<file path="config.mk">
export PLATFORM = asap7
export DESIGN_NAME = call_stack
export DESIGN_NICKNAME = d
export VERILOG_FILES = /design/src/rtl/call_stack.sv
export SDC_FILE = /design/constraint.sdc
export NUM_CORES = 1
export LEC_CHECK = 0
export ABC_AREA = 1
export BUFFER_PORTS_ARGS = -buffer_cell BUFx2_ASAP7_75t_R
export CORE_AREA = 1 1 12.8 13
export CORNER = WC
export DETAILED_ROUTE_END_ITERATION = 7
export DIE_AREA = 0 0 13.8 14
export PLACE_DENSITY = 0.81
export SYNTH_ARGS = -nofsm -noshare
export SYNTH_HDL_FRONTEND = slang
export SYNTH_SLANG_ARGS = --single-unit
</file>
<file path="constraint.sdc">
# times in ps, capacitances in fF
create_clock -name clk -period 670 [get_ports clk]
set_input_delay 134 -clock clk [delete_from_list [all_inputs] [get_ports clk]]
set_output_delay 134 -clock clk [all_outputs]
set_load 1 [all_outputs]
</file>
<file path="src/rtl/call_stack.sv">
// Parametrised return-address stack (ring buffer) beside the PC; top is a zero-latency read.
// Build option CALL_STACK_WRAP_EN: a push while full overwrites the oldest entry instead of being rejected.
module call_stack #(
  parameter int WIDTH = 10,
  parameter int DEPTH = 8,
  localparam int CW = $clog2(DEPTH + 1)
) (
  input  logic             clk,
  input  logic             reset,
  input  logic             push,
  input  logic             pop,
  input  logic [WIDTH-1:0] push_data,
  input  logic             clr_err,
  output logic [WIDTH-1:0] top,
  output logic             empty,
  output logic             full,
  output logic [CW-1:0]    count,
  output logic             overflow,
  output logic             underflow
);

  localparam int PW = (DEPTH > 1) ? $clog2(DEPTH) : 1;
  localparam logic [PW-1:0] LAST_IDX = PW'(DEPTH - 1);
  localparam logic [CW-1:0] CNT_FULL = CW'(DEPTH);

  logic [WIDTH-1:0] mem_r [DEPTH];
  logic [PW-1:0]    wp_r, wp_inc_s, wp_dec_s, wp_nxt_s, waddr_s;
  logic [CW-1:0]    cnt_r, cnt_nxt_s;
  logic             we_s, ovf_set_s, unf_set_s, empty_s, full_s;
  logic             overflow_r, underflow_r;

  assign empty_s = (cnt_r == {CW{1'b0}});
  assign full_s  = (cnt_r == CNT_FULL);

  // Modulo-DEPTH pointer neighbours; DEPTH need not be a power of two.
  always_comb begin
    if (wp_r == LAST_IDX) begin
      wp_inc_s = {PW{1'b0}};
    end else begin
      wp_inc_s = wp_r + PW'(1);
    end
    if (wp_r == {PW{1'b0}}) begin
      wp_dec_s = LAST_IDX;
    end else begin
      wp_dec_s = wp_r - PW'(1);
    end
  end

  // Next-state decode for each push/pop request combination.
  always_comb begin
    we_s      = 1'b0;
    waddr_s   = wp_r;
    wp_nxt_s  = wp_r;
    cnt_nxt_s = cnt_r;
    ovf_set_s = 1'b0;
    unf_set_s = 1'b0;
    case ({push, pop})
      2'b10: begin
        if (!full_s) begin
          we_s      = 1'b1;
          wp_nxt_s  = wp_inc_s;
          cnt_nxt_s = cnt_r + CW'(1);
        end else begin
          ovf_set_s = 1'b1;
`ifdef CALL_STACK_WRAP_EN
          // Oldest entry sits at wp when full, so overwriting it keeps the newest DEPTH.
          we_s      = 1'b1;
          wp_nxt_s  = wp_inc_s;
`else
          wp_nxt_s  = wp_r;
`endif
        end
      end
      2'b01: begin
        if (!empty_s) begin
          wp_nxt_s  = wp_dec_s;
          cnt_nxt_s = cnt_r - CW'(1);
        end else begin
          unf_set_s = 1'b1;
        end
      end
      2'b11: begin
        if (!empty_s) begin
          // Tail-call: replace the current top in place.
          we_s    = 1'b1;
          waddr_s = wp_dec_s;
        end else begin
          we_s      = 1'b1;
          wp_nxt_s  = wp_inc_s;
          cnt_nxt_s = cnt_r + CW'(1);
        end
      end
      default: begin
        we_s = 1'b0;
      end
    endcase
  end

  // Pointer, occupancy and sticky flag registers; set wins over clr_err.
  always_ff @(posedge clk or negedge reset) begin
    if (!reset) begin
      wp_r        <= {PW{1'b0}};
      cnt_r       <= {CW{1'b0}};
      overflow_r  <= 1'b0;
      underflow_r <= 1'b0;
    end else begin
      wp_r        <= wp_nxt_s;
      cnt_r       <= cnt_nxt_s;
      overflow_r  <= ovf_set_s | (overflow_r & ~clr_err);
      underflow_r <= unf_set_s | (underflow_r & ~clr_err);
    end
  end

  // Entry storage; not reset, stale contents are hidden by the empty mask on top.
  always_ff @(posedge clk) begin
    if (we_s) begin
      mem_r[waddr_s] <= push_data;
    end else begin
      mem_r[waddr_s] <= mem_r[waddr_s];
    end
  end

  // Zero-latency top read, forced to zero while empty.
  always_comb begin
    if (empty_s) begin
      top = {WIDTH{1'b0}};
    end else begin
      top = mem_r[wp_dec_s];
    end
  end

  assign empty     = empty_s;
  assign full      = full_s;
  assign count     = cnt_r;
  assign overflow  = overflow_r;
  assign underflow = underflow_r;

endmodule
</file>
==> impl_results.md, run 1 <==
- Clock slew at reported path FFs: 41 ps
- IO Pins: 33
- Die span in x: 13.8 um
- Combinational power share: 60.5%
- I/O Buffers: 32
- Sw frac: 45.6%
- Fmax: around 1500 MHz
- Synthesized area per cell: 0.130 um2
- Slew Limit Fails: 0
- Setup CP Type: reg -> out
- Overflow after GRT: 0
- Top FF cell, synth: DFFHQNx1
- PwrDens: roughly 9800 nW/um2
- Slew @ Worst Pin: 201 ps
- Register area share after synthesis: 31.7%
- Vias per std cell: 7.21
- Largest net degree at the start of global routing: 41
- FF+latch count, synth: 89
- Post-synth top area share: between 20% and 30%
- Fin crit period: 650 ps
- Vias in the first global route: 5,161
- Remaining antenna violation count after routing: 0
- Startpoint Class: register
- Psw: slightly below 400 uW
- Clock skew: around 7.2 ps
- Post-CTS Hold Buffers: 0
- Post-layout util: 62.9%
- Dominant cell type by area after synthesis: DFFHQNx1
- Layout cell share with drive strength beyond 1: 18.0%
- Clock power share: 9.9%
- Leakage: 787 nW
- Ant diodes: 0
- MaxCap Viol Count: 0
- Mapped cell area: 84.2 um2
- Hold WS: roughly 30 ps
- Die H: approximately 14 um
- TritonRoute pass-1 iters: 3
- Initial core utilization: roughly three fifths
- First-pass GRT wire length: 2570 um
- TritonCTS clock tree: built
- # DRC: 0
- Die Area: 193 um2
- Yosys warns: 1
- Bufs on Longest Clock Path: 2
- Tcrit/Tclk final: 97.0%
- WP data arrival: 516 ps
- Commonest cells in the netlist: NAND2x1, INVx1, OAI21x1
- FFs w/ async S/R, synth: 10.1%
- Max-slew headroom: 37.2%
- Worst vdd ir: 2.98 mV
- Core Area: 140 um2
- Worst skew pair latency: 97 ps
- DRT iter0 DRCs: between 70 and 80
- Final setup viols: 0
- Clock root cell: BUFx4
- Cells after synthesis: 648
- Sequential Power Share: 29.6%
- Count leader, synth: NAND2x1
- WL/cell: about 2.1 um
- CTS sink cnt: between 80 and 90
- Worst-path fanout max: 22
- Layout area overhead: 4.40%
- CP Capture Type: output pin
- Worst Path Required: 536 ps
- Routed wire length: 1630 um
- Cts bufs inserted: 9
- Row Count: between 40 and 50
- Nets: roughly 700
- Count of cell types in the netlist: 32
- GRT Resource Usage Total: 10.5%
- Class of the worst hold path: in -> async
- Status: finished clean
- Hpwl dp: about 1100 um
- Cell Int Power: 466 uW
- Synth top area cells: DFFHQNx1, NAND3x1, OAI21x1
- Final hold vios: 0
- Total number of vias: 5,478
- Routability cong.: 0.555
- H-Tree Depth: 3
==> metrics by stage <==
stage / instance area, um2 / instances / setup WS, ps / TNS, ps / power [mW]
global placement: 85.5 / 740 / 100 / 0 / 0.764
floorplan: 84.6 / 656 / 144 / 0 / 0.716
detailed placement: 85.5 / 740 / 97.5 / 0 / 0.772
global route: 87.9 / 760 / -0.783 / -0.783 / 0.890
CTS: 87.9 / 760 / 15.6 / 0 / 0.858
finish: 87.9 / 760 / 20.0 / 0 / 0.858
==> cells in the final DEF, fill, tap and decap left out, drive strengths merged <==
cell type  netlist  layout
AND2             4       4
AND3             2       2
AND4             1       1
AO21             5       5
AO22            29      29
AO32             2       2
AOI21            6       6
AOI211           1       1
AOI22            9       9
BUF             58      72
DFFASRHQN        9       9
DFFHQN          80      80
FA               1       1
INV             99     101
NAND2          108     108
NAND3           80      80
NOR2            30      30
OA21            22      22
OA211            3       3
OAI21           89      89
OR3              2       2
TIEHI            1       9
XNOR2            1       1
XOR2             6       6
==> layout make-up <==
type	instances	area, um2
flip-flops and latches	89	26.7
clock buffers	14	1.87
tie cells	9	0.394
inverters	99	4.46
fillers	735	51.9
repair buffers	58	4.65
clock inverters	2	0.175
multi-input cells	401	47.1
well taps	88	2.57
==> critical path: stages (launching register included) <==
cell and delay [ps]:
DFFASRHQNx1 115, BUFx3 42, NOR2x1 24, BUFx6f 54, NOR2x1 39, NAND2x1 30
AND4x1 48, AOI211x1 22, BUFx2 42
==> final timing paths <==
path / startpoint / to / slack (ps) / cells after the start
worst max-delay path: wp_r[1]$_DFFE_PN0P_ / top[8] / 20 / 8
worst min-delay path: reset / count[2]$_DFFE_PN0P_ / 31 / 1
worst max register to register: wp_r[0]$_DFFE_PN0P_ / mem_r[5][0]$_DFFE_PP_ / 113 / 8
worst min register to register: mem_r[6][4]$_DFFE_PP_ / mem_r[6][4]$_DFFE_PP_ / 91 / 3
max in group asynchronous: reset / wp_r[0]$_DFFE_PN0P_ / 613 / 1
min in group clk: clr_err / underflow$_DFF_PN0_ / 67 / 3
==> power by group through the flow <==
| stage | clock network [mW] | registers (mW) | logic [mW] |
|---|---|---|---|
| floorplan | 0 | 0.252 | 0.464 |
| global placement | 0 | 0.260 | 0.504 |
| detailed placement | 0 | 0.261 | 0.511 |
| CTS | 0.0853 | 0.254 | 0.518 |
| global route | 0.0890 | 0.257 | 0.544 |
| finish | 0.0852 | 0.254 | 0.519 |
==> registers in the layout, summed over array words and instances, names as in the netlist <==
signal	flops
count	4
overflow	1
mem_r	80
underflow	1
wp_r	3
==> layer usage <==
metal	wire length, um	global-route usage (%)	vias to the layer above	part of all wire [%]
M6	0	0	0	0
M1	-	-	2114	-
M2	596	23.1	3051	37
M7	0	0	-	0
M3	857	22.9	290	53
M4	147	2.03	23	9.0
M5	24	2.67	0	1.5
==> repair_timing <==
action	in CTS	in global routing
endpoints found under the hold margin	0	0
endpoints found under the setup margin	5	2
setup buffers	4	0
pin swaps	0	0
gates resized for setup	1	2
==> logic make-up after synthesis <==
kind of cell	count (synthesis)	synth area share, %
buf+inv	157	12.3
flops	89	31.7
compound gates	166	23.3
simple gates	227	31.0
other cells	1	0.0519
xor+xnor	7	1.33
fa+ha+maj	1	0.242
No activity file was read; power rests on OpenSTA's default activity.
==> inputs of run 2 (changes only) <==
--- a/config.mk
+++ b/config.mk
@@ -7,11 +7,10 @@
 export LEC_CHECK = 0
 export ABC_AREA = 1
 export BUFFER_PORTS_ARGS = -buffer_cell BUFx2_ASAP7_75t_R
-export CORE_AREA = 1 1 12.8 13
+export CORE_AREA = 1 1 15.7 15.9
 export CORNER = WC
 export DETAILED_ROUTE_END_ITERATION = 7
-export DIE_AREA = 0 0 13.8 14
-export PLACE_DENSITY = 0.81
+export DIE_AREA = 0 0 16.7 16.9
 export SYNTH_ARGS = -nofsm -noshare
 export SYNTH_HDL_FRONTEND = slang
 export SYNTH_SLANG_ARGS = --single-unit
==> run 2 against run 1 <==
  * Highest routed layer unchanged
  * Clock skew up 0.36 ps
  * Count of clock-buffer cells in the layout down 1
  * Critical path type unchanged
  * Sequential share of layout area shrank 0.050 points
  * Sequential power hardly changed
  * Maximum frequency shrank 1.2%
  * Combinational power about the same
  * Worst setup slack got worse by 7.8 ps
  * Flip-flop and latch count is the same
  * Largest cell class unchanged
  * Routed wire length grew 6.9%
  * Via count shrank 0.40%
  * First-iteration DRC count stayed put
  * Power shrank 1.2%
==> impl_results.md, run 2 (synthesized netlist as in run 1, its figures left out) <==
- Most frequent cells in the layout: NAND2x1, INVx1, OAI21x1
- Max FFs per register: 80 (unchanged)
- Commonest non-fill, non-tap cell in the layout: NAND2x1
- Class of the worst hold path: in -> async
- Final Power: 848 uW (-1.2%)
- Total area of sequential cells: 26.7 um2 (unchanged)
- Die H: 16.9 um (+21%)
- Multi-input gate area: 47.1 um2 (unchanged)
- Bufs on Longest Clock Path: 2 (unchanged)
- Fin crit period: 658 ps (+7.76 ps)
- WP data arrival: 524 ps (+8 ps)
- Worst-path fanout max: 12 (-45%)
- I/O Buffers: 32 (unchanged)
- Core Area: 213 um2 (+53%)
- Leakage: 777 nW (-1.2%)
- WL/cell: 2.23 um (+4.2%)
- Cts bufs inserted: 9 (unchanged)
- CP Capture Type: output pin
- Layout cell share with drive strength beyond 1: 18.0% (unchanged)
- Placed Area: 86.1 um2 (+0.77%)
- Overflow after GRT: 0 (unchanged)
- Clock root cell: BUFx4
- Biggest register: mem_r
- Post-layout util: 41.3% (-22 points)
- Startpoint Class: register
- Vias per std cell: 6.99 (-3.0%)
- MaxCap Viol Count: 0 (unchanged)
- Row Count: 54 (+23%)
- Tcrit/Tclk final: 98.2% (+1.2 points)
- DRT iter0 DRCs: 77 (unchanged)
- WL M2: 747 um (+25%)
- TritonRoute pass-1 iters: 4 (+1)
- R2R depth: 10 (+2)
- # DRC: 0 (unchanged)
- Total number of vias: 5,456 (-0.40%)
- First-pass GRT wire length: 2730 um (+5.9%)
- Die Area: 282 um2 (+46%)
- M4 WL: 102 um (-31%)
- Reg2Reg Setup Slack: 118 ps (+5 ps)
- Final hold vios: 0 (unchanged)
- Remaining antenna violation count after routing: 0 (unchanged)
- Routability cong.: 0.561 (+1.2%)
- Slew Limit Fails: 0 (unchanged)
- Die span in x: 16.7 um (+21%)
- Fmax: 1520 MHz (-1.2%)
- Placed cells: 762 (+3.0%)
- Final setup viols: 0 (unchanged)
- Ant diodes: 0 (unchanged)
- Crit path launch: wp_r[1]$_DFFE_PN0P_
- CTS sink cnt: 89 (unchanged)
- Hpwl dp: 1190 um (+9.5%)
- Slew @ Worst Pin: 211 ps (+10.3 ps)
- H-Tree Depth: 3 (unchanged)
- Worst skew pair latency: 98 ps (about the same)
- Clock slew at reported path FFs: 43 ps (+2 ps)
- Post-route cell area: 88.1 um2 (+0.17%)
- Worst reg2reg startpoint: wp_r[1]$_DFFE_PN0P_
- Initial core utilization: 39.5% (-21 points)
- IO Pins: 33 (unchanged)
- Layout area overhead: 4.57%
- Worst Path Required: 536 ps (about the same)
- PwrDens: 9630 nW/um2 (-1.4%)
- Fill count: 1,060 (+44%)
- Status: finished clean
- Clock skew: 7.60 ps (+0.364 ps)
- RSZ-0062 raised after global routing: no
- GRT Resource Usage Total: 7.72% (-2.8 points)
- Vias in the first global route: 5,090 (-1.4%)
- M3 wire length: 842 um (-1.8%)
- Post-route setup TNS: 0 ps (unchanged)
- Max-slew headroom: 34.0% (-3.2 points)
- Worst vdd ir: 3.24 mV (+8.5%)
- TritonCTS clock tree: built
- Nets: 683 (unchanged)
- Post-Layout Cell Count: 780 (+2.6%)
- Largest net degree at the start of global routing: 41 (unchanged)
- Post-CTS Hold Buffers: 0 (unchanged)
- Routed wire length: 1740 um (+6.9%)
- Setup CP Type: reg -> out
run 2: cell count changes in the layout (fill, tap and decap cells not counted):
cell and delta:
BUFx6f -1, INVx5 +1, BUFx2 +1, BUFx5 -1, BUFx24 -1, BUFx3 +1
run 2: final cells by class:
cell class                      instances  share of cell area [%]
Sequential cell                        89                    30.4
Inverter                               99                    5.07
Tap cell                              108                    3.58
Clock inverter                          3                   0.315
Clock buffer                           13                    1.57
Multi-Input combinational cell        401                    53.5
Tie cell                                9                   0.447
Timing Repair Buffer                   58                    5.21
run 2: power by group:
group | leakage, nW | internal, mW | switching, mW
Sequential | 256 | 0.226 | 0.0261
Combinational | 493 | 0.197 | 0.324
Clock | 27.5 | 0.0302 | 0.0429
Total | 777 | 0.454 | 0.393
run 2: metrics by stage:
stage	hold WS [ps]	setup slack, ps
3_3_place_gp	90.5	94.6
3_5_place_dp	90.7	97.6
2_1_floorplan	88.0	144
6_report	30.0	12.2
4_1_cts	27.7	1.81
5_1_grt	22.6	3.40
run 2: what timing repair did:
item | in CTS | in global routing
pin swaps | 0 | 0
gates resized for setup | 1 | 4
endpoints found under the setup margin | 8 | 10
setup buffers | 1 | 1
cloned | 0 | 0
run 2: routing by layer:
| metal | up-vias | global-route usage [%] | share of wire [%] |
|---|---|---|---|
| M7 | - | 0 | 0 |
| M3 | 208 | 15.6 | 48 |
| M6 | 0 | 0 | 0 |
| M5 | 0 | 2.29 | 2.7 |
| M4 | 32 | 1.49 | 5.9 |
| M2 | 3102 | 18.1 | 43 |
| M1 | 2114 | - | - |
run 2: critical path, stage by stage (launching register included):
cell         delay [ps]
DFFASRHQNx1         120
BUFx2                59
NAND2x2              35
XOR2x2               75
AND3x1               52
OA21x2               36
NOR2x1               17
BUFx2                32
run 2: path summary, 6_finish.rpt:
check / end
min in group clk: underflow$_DFF_PN0_
worst min register to register: mem_r[6][6]$_DFFE_PP_
worst max-delay path: top[2]
worst min-delay path: count[1]$_DFFE_PN0P_
max in group asynchronous: wp_r[0]$_DFFE_PN0P_
worst max register to register: mem_r[5][4]$_DFFE_PP_
